===== config.mk =====
export PLATFORM = ihp-sg13g2
export DESIGN_NAME = mem_port_arbiter
export DESIGN_NICKNAME = d
export VERILOG_FILES = /design/src/rtl/mem_port_arbiter.sv
export SDC_FILE = /design/constraint.sdc
export NUM_CORES = 1
export LEC_CHECK = 0
export BUFFER_PORTS_ARGS = -buffer_cell sg13g2_buf_2
export CAP_MARGIN = 30
export CELL_PAD_IN_SITES_DETAIL_PLACEMENT = 0
export CELL_PAD_IN_SITES_GLOBAL_PLACEMENT = 1
export CORE_ASPECT_RATIO = 0.9
export CORE_UTILIZATION = 44
export DETAILED_ROUTE_END_ITERATION = 7
export HOLD_SLACK_MARGIN = 0.06
export MAX_ROUTING_LAYER = Metal4
export PLACE_DENSITY = 0.9
export SLEW_MARGIN = 20
export SYNTH_ARGS = -nofsm -noshare
export SYNTH_HDL_FRONTEND = slang
export SYNTH_SLANG_ARGS = --single-unit

===== constraint.sdc =====
create_clock -name Clock -period 3.9 [get_ports Clock]
set_input_delay 1.17 -clock Clock [delete_from_list [all_inputs] [get_ports Clock]]
set_output_delay 1.17 -clock Clock [all_outputs]
set_load 0.02 [all_outputs]

===== src/rtl/mem_port_arbiter.sv =====
// Purpose : share one single-ported, variable-latency memory between instruction fetch and data load/store.
// Latency : request seen at an edge -> strobe after the next edge -> Done/Valid the edge after MemAck -> IDLE one cycle later.
// Backpr. : requesters hold their request until Done/Valid; the memory stalls the access by withholding MemAck, and a timeout bounds the stall.
//
// Ports: Clock/Reset (async, active-high); InstrReq/InstrAddr -> InstrIn/InstrValid (fetch side);
//        ReadData/WriteData/DataAddr/DataOut -> DataIn/DataDone (data side);
//        MemAddr/MemWData/MemRead/MemWrite/MemRData/MemAck (memory side); BusError, ProtoErr sticky flags.
module mem_port_arbiter #(
    parameter int WORD_SIZE    = 16,
    parameter int STARVE_LIMIT = 4,
    parameter int MEM_TIMEOUT  = 64,
    parameter int TO_BITS      = $clog2(MEM_TIMEOUT + 1)
) (
    input  logic                 Clock,
    input  logic                 Reset,
    input  logic                 InstrReq,
    input  logic [WORD_SIZE-1:0] InstrAddr,
    output logic [WORD_SIZE-1:0] InstrIn,
    output logic                 InstrValid,
    input  logic                 ReadData,
    input  logic                 WriteData,
    input  logic [WORD_SIZE-1:0] DataAddr,
    input  logic [WORD_SIZE-1:0] DataOut,
    output logic [WORD_SIZE-1:0] DataIn,
    output logic                 DataDone,
    output logic [WORD_SIZE-1:0] MemAddr,
    output logic [WORD_SIZE-1:0] MemWData,
    output logic                 MemRead,
    output logic                 MemWrite,
    input  logic [WORD_SIZE-1:0] MemRData,
    input  logic                 MemAck,
    output logic                 BusError,
    output logic                 ProtoErr
);

    localparam int SC_BITS = $clog2(STARVE_LIMIT + 1);

    typedef enum logic [2:0] {
        IDLE       = 3'd0,
        DATA_ACC   = 3'd1,
        INSTR_ACC  = 3'd2,
        DATA_RESP  = 3'd3,
        INSTR_RESP = 3'd4
    } state_t;

    state_t               state, state_nxt;
    logic [SC_BITS-1:0]   starve_cnt, starve_cnt_nxt;
    logic [TO_BITS-1:0]   to_cnt, to_cnt_nxt;

    logic [WORD_SIZE-1:0] mem_addr_nxt, mem_wdata_nxt, data_in_nxt, instr_in_nxt;
    logic                 mem_read_nxt, mem_write_nxt, data_done_nxt, instr_valid_nxt;
    logic                 bus_error_nxt, proto_err_nxt;

    logic dreq, force_instr, data_grant, instr_grant, in_acc, timeout, acc_done;

    assign dreq        = ReadData | WriteData;
    // A fetch that has waited through STARVE_LIMIT data grants wins over data.
    assign force_instr = InstrReq && (starve_cnt == SC_BITS'(STARVE_LIMIT));
    assign data_grant  = (state == IDLE) && dreq && !force_instr;
    assign instr_grant = (state == IDLE) && InstrReq && !(dreq && !force_instr);
    assign in_acc      = (state == DATA_ACC) || (state == INSTR_ACC);
    assign timeout     = in_acc && !MemAck && (to_cnt == TO_BITS'(MEM_TIMEOUT - 1));
    assign acc_done    = in_acc && (MemAck || timeout);

    // State and output registers.
    always_ff @(posedge Clock or posedge Reset) begin
        if (Reset) begin
            state      <= IDLE;
            starve_cnt <= '0;
            to_cnt     <= '0;
            MemAddr    <= '0;
            MemWData   <= '0;
            MemRead    <= 1'b0;
            MemWrite   <= 1'b0;
            DataIn     <= '0;
            InstrIn    <= '0;
            DataDone   <= 1'b0;
            InstrValid <= 1'b0;
            BusError   <= 1'b0;
            ProtoErr   <= 1'b0;
        end else begin
            state      <= state_nxt;
            starve_cnt <= starve_cnt_nxt;
            to_cnt     <= to_cnt_nxt;
            MemAddr    <= mem_addr_nxt;
            MemWData   <= mem_wdata_nxt;
            MemRead    <= mem_read_nxt;
            MemWrite   <= mem_write_nxt;
            DataIn     <= data_in_nxt;
            InstrIn    <= instr_in_nxt;
            DataDone   <= data_done_nxt;
            InstrValid <= instr_valid_nxt;
            BusError   <= bus_error_nxt;
            ProtoErr   <= proto_err_nxt;
        end
    end

    // Next-state logic.
    always_comb begin
        state_nxt = state;
        case (state)
            IDLE: begin
                if (data_grant)       state_nxt = DATA_ACC;
                else if (instr_grant) state_nxt = INSTR_ACC;
            end
            DATA_ACC:   if (acc_done) state_nxt = DATA_RESP;
            INSTR_ACC:  if (acc_done) state_nxt = INSTR_RESP;
            DATA_RESP:  state_nxt = IDLE;
            INSTR_RESP: state_nxt = IDLE;
            default:    state_nxt = IDLE;
        endcase
    end

    // Next values of the registered outputs and counters.
    always_comb begin
        mem_addr_nxt    = MemAddr;
        mem_wdata_nxt   = MemWData;
        mem_read_nxt    = MemRead;
        mem_write_nxt   = MemWrite;
        data_in_nxt     = DataIn;
        instr_in_nxt    = InstrIn;
        data_done_nxt   = 1'b0;
        instr_valid_nxt = 1'b0;
        bus_error_nxt   = BusError;
        proto_err_nxt   = ProtoErr;
        starve_cnt_nxt  = starve_cnt;
        to_cnt_nxt      = '0;

        if (data_grant) begin
            mem_addr_nxt  = DataAddr;
            mem_wdata_nxt = DataOut;
            // A simultaneous read+write performs only the write.
            mem_write_nxt = WriteData;
            mem_read_nxt  = !WriteData;
            if (ReadData && WriteData) proto_err_nxt = 1'b1;
            if (!InstrReq)
                starve_cnt_nxt = '0;
            else if (starve_cnt != SC_BITS'(STARVE_LIMIT))
                starve_cnt_nxt = starve_cnt + SC_BITS'(1);
        end

        if (instr_grant) begin
            mem_addr_nxt   = InstrAddr;
            mem_read_nxt   = 1'b1;
            starve_cnt_nxt = '0;
        end

        if (in_acc && !acc_done) to_cnt_nxt = to_cnt + TO_BITS'(1);

        if (acc_done) begin
            mem_read_nxt  = 1'b0;
            mem_write_nxt = 1'b0;
            if (timeout) bus_error_nxt = 1'b1;
            if (state == DATA_ACC) begin
                data_done_nxt = 1'b1;
                data_in_nxt   = (timeout || MemWrite) ? '0 : MemRData;
            end else begin
                instr_valid_nxt = 1'b1;
                instr_in_nxt    = timeout ? '0 : MemRData;
            end
        end
    end

endmodule


; Word-level counts from Yosys, hierarchy flattened
; Index checks and enable logic that the tools add are counted.
[totals]
reg_bits = 83
in_bits = 70
out_inout_bits = 70
elab_cells = 78
[classes]
add_sub_neg = 2
n_eq_ne = 9
n_mux = 23
bitwise = 2
reduce_logical = 29
[ops]
columns = operator, n
row1 = 2-to-1 mux 16 bit, 4
row2 = 2-to-1 mux 3 bit, 8
row3 = logical AND 1 bit, 11
row4 = AND reduction 2 bit, 5
row5 = 2-to-1 mux 1 bit, 9
row6 = case mux 3 bit (3 select lines), 1
row7 = adder 7 x 1 -> 7 bit (second input constant), 1
row8 = == test 7 x 6 -> 1 bit (second input constant), 1
row9 = 2-to-1 mux 7 bit, 1
row10 = inequality test 3 bit (second input constant), 2
row11 = zero test 1 bit, 5
row12 = inequality test 2 bit (second input constant), 2
row13 = nonzero test 2 bit, 2
row14 = adder 3 x 1 -> 3 bit (second input constant), 1
row15 = == test 3 x 1 -> 1 bit (second input constant), 1
row16 = == test 3 x 2 -> 1 bit (second input constant), 1
row17 = == test 3 bit (second input constant), 1
row18 = zero test 3 bit, 1
row19 = logical OR 1 bit, 3
row20 = inequality test 3 x 1 -> 1 bit (second input constant), 1
row21 = AND reduction 3 bit, 1
row22 = nonzero test 3 bit, 1
row23 = inverter 1 bit, 1
row24 = bitwise OR 1 bit, 1

; Longest topological paths before layout
; Gate-level depths: netlist of run 1.
[logic_depth]
ltp_word = 9
depth_mapped = 6
depth_no_buf = 4

; Worst setup path after synthesis of run 1
; No wires, ideal clock.
[synth_path]
path_type = input to register
start = in InstrReq
end = reg MemWData[10]
setup_time_ns = 0.122
t_arrival_ns = 1.954
required_time_ns = 3.778
path_slack_ns = 1.824
cell_stages = 5
cell_sequence = and2_1 a221oi_1 buf_1 buf_1 mux2_1
[synth_via]
elab_chain_cells = 3
[synth_rtl]
columns = element, line
row1 = start: declaration, 16  ; input logic InstrReq,
row2 = logical AND 1 bit, 58  ; assign force_instr = InstrReq && (starve_cnt == SC_BITS'(STARVE_LIMIT));
row3 = zero test 1 bit, 59  ; assign data_grant = (state == IDLE) && dreq && !force_instr;
row4 = logical AND 1 bit, 59
row5 = end signal: assignment, 86  ; MemWData <= mem_wdata_nxt;
row6 = end: declaration, 27  ; output logic [WORD_SIZE-1:0] MemWData,
; No other way between the ends.
; A chain may end at the register's enable or synchronous reset.

; Worst setup path in the final report of run 1
[layout_path]
start = in InstrReq
end = reg MemWData[1]
; Same word-level chain as after synthesis.

==> results_dict.tcl, run 1 <==
set metrics [dict create \
    status "finished with violations" \
    violations "fanout limit" \
    synth-seq-cells 83 \
    grt_pass1_vias 3055 \
    floorplan.initialDensity_pct 45.29 \
    p_total_uw 3340 \
    drc 0 \
    diodes 0 \
    grt_max_degree 17 \
    crit_family "buffers and inverters" \
    postCtsHoldBufs 0 \
    cts_buffers 17 \
    taps 0 \
    cts_root_buf "buf_4" \
    cp_max_fo 8 \
    grt_pass1_wl_um 20300 \
    synth_cell_types 29 \
    fin_tns_setup_ns 0 \
    path_cells "buf_2 -> and2_1 -> a221oi_1 -> buf_1 -> buf_1 -> mux2_1" \
    synth_warnings 1 \
    die-area_um2 24900 \
    cp.arrival_ns 2.30 \
    place.gp.congestion 0.7393 \
    cts_max_level 4 \
    hold_viol 0 \
    clk_path_buf_depth 2 \
    finalNetCount 562 \
    die_w_um 164.4 \
    grt.total_usage_pct 9.852 \
    layout_common_cells "139 x buf_2, 83 x dfrbpq_1, 56 x inv_1" \
    wl_per_cell_um 26.07 \
    antenna_found_initial 0 \
    die_h_um 151.5 \
    path_buf_inv 3 \
    syn_inst 319 \
    max_stage_delay_ns 0.29 \
    multi_input_area_um2 2117 \
    num_vias 2790 \
    fin_crit_ns 2.077 \
    io_buffers 139 \
    maxSlewViolCount 0 \
    avgSynthCellArea_um2 20.79 \
    cpMostUsedCell "buf_1" \
    n_fill_cell 784 \
    cts_resized 0 \
    worstPathRequired_ns 4.12 \
    routed_wl_um 13110 \
    finalCritPeriodShare_pct 53.26 \
    clock_latency_ns 0.34 \
    vias_per_cell 5.547 \
    drt_iter0_markers 80 \
    slowest_stage "a221oi_1" \
    syn_area_um2 6632 \
    clock_skew_ns 0.01070 \
    p_per_area_nw_per_um2 398.9 \
    finalSetupViolCount 0 \
    slew_headroom_pct 87.00 \
    layout-drive-gt1-share_pct 31.41 \
    clkTransAtPathRegs_ns 0.03 \
    syn_to_final_growth_pct 26.27 \
    core-area_um2 14640 \
    cts_tree "done" \
    layout_commonest_cell "buf_2" \
    hp-class "reg2reg" \
    num_rows 30 \
    cts_setup_buffers 0 \
    startpoint_type "input pin" \
    rsz0062_at_grt "false" \
    syn_nets 389 \
    max_freq_mhz 481.4 \
    leakage_uw 0.4468 \
    clock-sinks 83 \
    drv_fanout 1 \
    ant_nets 0 \
    irDropWorstVdd_mv 4.347 \
    end_kind "flop" \
    regArea_um2 4066 \
    io_pins 140 \
    worstMarginPinSlew_ns 0.3260 \
    grt_overflow 0 \
    dr.pass1.iters 4 \
    dp_hpwl_um 10720 \
    worstSetupPathType "in2reg" \
    ys_seq_area_share_pct 61.32 \
    maxCapViolCount 0 \
]
[kinds of logic (layout without fill, tap and decap cells)]
logic type,count (synthesis),after routing,synth area share [%]
buffers and inverters,60,244,6.759
and+or+nand+nor,75,75,10.01
muxes,50,50,13.68
DFF,83,83,61.32
AOI/OAI and AO/OA,45,45,6.912
xor gates and xnor gates,6,6,1.313
[path summary, 6_finish.rpt]
check	slack [ns]	to	cells past startpoint	start
worst max-delay path	1.82	MemWData[1]	6	InstrReq
worst min-delay path	0.28	to_cnt[6]	1	to_cnt[6]
worst max register to register	2.15	DataIn[10]	6	to_cnt[0]
worst min register to register	0.28	to_cnt[6]	1	to_cnt[6]
max in group asynchronous	1.95	MemAddr[10]	5	Reset
min in group asynchronous	1.19	state[2]	2	Reset
[synth_stat cells]
library cell	instances	area (um^2)
xor2_1	2	29.03
buf_8	5	117.9
and3_1	3	38.10
buf_1	10	72.58
nand2b_1	1	9.072
nor2_1	24	174.2
xnor2_1	4	58.06
mux2_1	50	907.2
or2_2	1	10.89
nand4_1	2	21.77
nand3b_1	1	12.70
inv_1	43	234.1
a21oi_1	2	18.14
a21o_1	2	25.40
o21ai_1	21	190.5
a221oi_1	2	29.03
nor4_2	1	21.77
a22oi_1	18	195.3
nor3_1	18	163.3
or3_1	1	12.70
and2_1	4	36.29
nand3_1	4	36.29
or2_1	4	36.29
and4_1	1	14.52
nor2b_1	2	18.14
buf_4	1	14.52
buf_2	1	9.072
nand2_1	8	58.06
dfrbpq_1	83	4066
[flip-flops by register name (all words and copies together), names as in the netlist]
name	flops
BusError	1
DataDone	1
DataIn	16
InstrIn	16
InstrValid	1
MemAddr	16
MemRead	1
MemWData	16
MemWrite	1
ProtoErr	1
starve_cnt	3
state	3
to_cnt	7
[per-layer routing]
metal	vias up	track usage (%)	wire, um
Metal1	1505	-	-
Metal2	1255	16.28	6565
Metal3	30	12.61	6452
Metal4	0	0	93
Metal5	-	-	0
[power breakdown]
part           switching (uW)  internal (uW)
combinational             517            473
sequential                141           1670
clock                     220            319
[final cells by class]
class	count	area share, %
Clock buffer	17	4.680
Inverter	43	2.795
Timing Repair Buffer	171	17.83
Sequential cell	83	48.56
Multi-Input combinational cell	176	25.29
Clock inverter	13	0.8451
[through the flow]
step	hold WS, ns	cells	cell area (um^2)	utilization [%]	worst slack (ns)
floorplan	0.2564	319	6632	-	1.084
global placement	0.2674	473	7911	54.03	1.511
detailed placement	0.2730	473	7911	54.03	1.466
CTS	0.2889	503	8373	57.19	1.811
global route	0.2994	503	8373	57.19	1.761
finish	0.2824	503	8373	57.19	1.823
Power figures use the tool's default switching activity.
==> run 2: changes to the inputs <==
--- a/config.mk
+++ b/config.mk
@@ -5,16 +5,17 @@
 export SDC_FILE = /design/constraint.sdc
 export NUM_CORES = 1
 export LEC_CHECK = 0
+export ABC_AREA = 1
 export BUFFER_PORTS_ARGS = -buffer_cell sg13g2_buf_2
 export CAP_MARGIN = 30
 export CELL_PAD_IN_SITES_DETAIL_PLACEMENT = 0
 export CELL_PAD_IN_SITES_GLOBAL_PLACEMENT = 1
 export CORE_ASPECT_RATIO = 0.9
-export CORE_UTILIZATION = 44
+export CORE_UTILIZATION = 36
 export DETAILED_ROUTE_END_ITERATION = 7
 export HOLD_SLACK_MARGIN = 0.06
 export MAX_ROUTING_LAYER = Metal4
-export PLACE_DENSITY = 0.9
+export PLACE_DENSITY = 0.8
 export SLEW_MARGIN = 20
 export SYNTH_ARGS = -nofsm -noshare
 export SYNTH_HDL_FRONTEND = slang
==> constraint.sdc (replaced) <==
create_clock -name Clock -period 1.7 [get_ports Clock]
set_input_delay 0.51 -clock Clock [delete_from_list [all_inputs] [get_ports Clock]]
set_output_delay 0.51 -clock Clock [all_outputs]
set_load 0.02 [all_outputs]
==> run 2 against run 1 <==
  * Critical path depth is 4 higher
  * Critical path type is now reg2reg
  * Combinational power is 120% higher
  * Power is 150% higher
  * The run still ends with fanout limit unresolved
  * Setup slack worse by 1.5 ns
  * Global-route usage is 0.71 points lower
  * Synthesized cell count is 18% higher
  * Wire length is 8.4% higher
==> results_dict.tcl, run 2 <==
set metrics [dict create \
    cts_max_level 4 \
    drc 0 \
    maxCapViolCount 0 \
    cts_resized 0 \
    grt.total_usage_pct 9.137 \
    multi_input_area_um2 2085 \
    layout_commonest_cell "buf_2" \
    r2r_start "to_cnt[2]" \
    cts_setup_buffers 0 \
    leakage_uw 0.6195 \
    synth-seq-cells 83 \
    n_fill_cell 1019 \
    taps 0 \
    diodes 0 \
    use_metal4_pct 0 \
    synthMostInstantiatedCell "nand2_1" \
    irDropWorstVdd_mv 28.36 \
    grt_pass1_vias 3395 \
    wl_metal2_um 6577 \
    wl_per_cell_um 24.88 \
    fin_tns_setup_ns 0 \
    status "finished with violations" \
    floorplan.initialDensity_pct 37.39 \
    clock_skew_ns 0.006066 \
    clkTransAtPathRegs_ns 0.03 \
    synth_area_leaders "dfrbpq_1 61%, nand2_1 9.3%, o21ai_1 4.8%" \
    syn_to_final_growth_pct 34.02 \
    wl_metal3_um 7587 \
    finalNetCount 630 \
    num_vias 3006 \
    core-area_um2 17780 \
    clk_path_buf_depth 2 \
    fin_cells 571 \
    crit_family "simple AND/OR/NAND/NOR gates" \
    cp.arrival_ns 1.49 \
    synth_warnings 1 \
    place.gp.congestion 0.6690 \
    vias_per_cell 5.264 \
    syn_inst 375 \
    antenna_found_initial 0 \
    die_h_um 163.9 \
    maxSlewViolCount 0 \
    slew_headroom_pct 90.50 \
    use_metal3_pct 12.61 \
    ant_nets 0 \
    grt_pass1_wl_um 21520 \
    grt_busiest_layer "Metal2" \
    worstMarginPinSlew_ns 0.2383 \
    hp-class "reg2reg" \
    drt_iter0_markers 104 \
    regArea_um2 4066 \
    rsz0062_at_grt "false" \
    syn_nets 445 \
    clock-sinks 83 \
    io_pins 140 \
    max_freq_mhz 751.1 \
    cpMostUsedCell "nand2_2" \
    num_rows 33 \
    path_cells "inv_8 -> nor3_2 -> nand2_2 -> nor2b_2 -> nand2_2 -> nand2_2 -> nand2_2 -> buf_8 -> buf_1 -> o21ai_1" \
    die_w_um 178.3 \
    hold_ws_ns 0.2859 \
    worstSetupPathType "reg2reg" \
    violations "fanout limit" \
    fin_crit_ns 1.331 \
    synth_top_area_cell "dfrbpq_1" \
    slowest_stage "dfrbpq_1" \
    layout_common_cells "141 x buf_2, 85 x nand2_1, 83 x dfrbpq_1" \
    layout-drive-gt1-share_pct 33.27 \
    placedCellCount 541 \
    postCtsHoldBufs 0 \
    io_buffers 139 \
    p_per_area_nw_per_um2 932.0 \
    finalSetupViolCount 0 \
    dp_hpwl_um 11600 \
    hold_viol 0 \
    cts_tree "done" \
    routed_wl_um 14210 \
    clock_latency_ns 0.29 \
    end_kind "flop" \
    cp_max_fo 8 \
    cts_buffers 17 \
    drv_fanout 1 \
    max_stage_delay_ns 0.24 \
    finalCritPeriodShare_pct 78.32 \
    wl_metal4_um 44 \
    hp-start "InstrIn[4]" \
    syn_area_um2 6650 \
    ys.flop_type "dfrbpq_1" \
    ys_seq_area_share_pct 61.15 \
    startpoint "to_cnt[2]" \
    synth_cell_types 25 \
    cts_root_buf "buf_8" \
    yosys-top-cells-count "85 x nand2_1, 83 x dfrbpq_1, 50 x inv_1, 35 x o21ai_1, 23 x nor3_1" \
    avgSynthCellArea_um2 17.73 \
    die-area_um2 29220 \
    grt_overflow 0 \
    yosysTopAreaCellShare_pct 61.15 \
    use_metal2_pct 13.79 \
    grt_max_degree 17 \
    finalCoreUtilization_pct 50.12 \
    path_buf_inv 3 \
    startpoint_type "flop" \
    dr.pass1.iters 4 \
    worstPathRequired_ns 1.86 \
]
run 2: cell families (layout without fill, tap and decap cells):
family | after synthesis | count (layout) | share of synthesized area, %
compound gates | 54 | 54 | 7.877
xor+xnor | 1 | 1 | 0.2183
buf+inv | 69 | 265 | 7.504
flops | 83 | 83 | 61.15
mux | 16 | 16 | 4.366
simple gates | 152 | 152 | 18.88
run 2: final cells by class:
class,instances,area share [%]
Clock inverter,13,0.7940
Multi-Input combinational cell,223,23.39
Clock buffer,17,8.408
Inverter,55,3.726
Sequential cell,83,45.62
Timing Repair Buffer,180,18.06
run 2: per-stage QoR:
step / cell area (um^2) / setup WS (ns) / total power, uW
3_5_place_dp: 8092 / 0.1761 / 6303
6_report: 8912 / 0.3686 / 8307
4_1_cts: 8912 / 0.3414 / 8389
2_1_floorplan: 6652 / 0.2591 / 5347
5_1_grt: 8912 / 0.2272 / 8711
3_3_place_gp: 8092 / 0.2216 / 6252
run 2: worst paths after layout:
check	to	slack, ns	cells after the start
max	InstrIn[15]	0.37	10
min	InstrIn[4]	0.29	2
max reg2reg	InstrIn[15]	0.37	10
min reg2reg	InstrIn[4]	0.29	2
max in group asynchronous	state[0]	0.80	4
min in group asynchronous	MemWData[0]	0.46	2
run 2: metal layers:
| metal | vias to the layer above | share of wire, % |
|---|---|---|
| Metal3 | 14 | 53 |
| Metal1 | 1648 | - |
| Metal2 | 1344 | 46 |
| Metal5 | - | 0 |
| Metal4 | 0 | 0.31 |
run 2: tightest hold or removal path, delay by kind of cell, from the launching register on:
family	cells	cell delay [ns]
compound gates	1	0.04
flops	1	0.17
simple gates	1	0.04
run 2: report_power, final:
group | switching, uW | internal, uW
logic | 1280 | 918
clock network | 630 | 1430
registers | 275 | 3780
total | 2180 | 6120
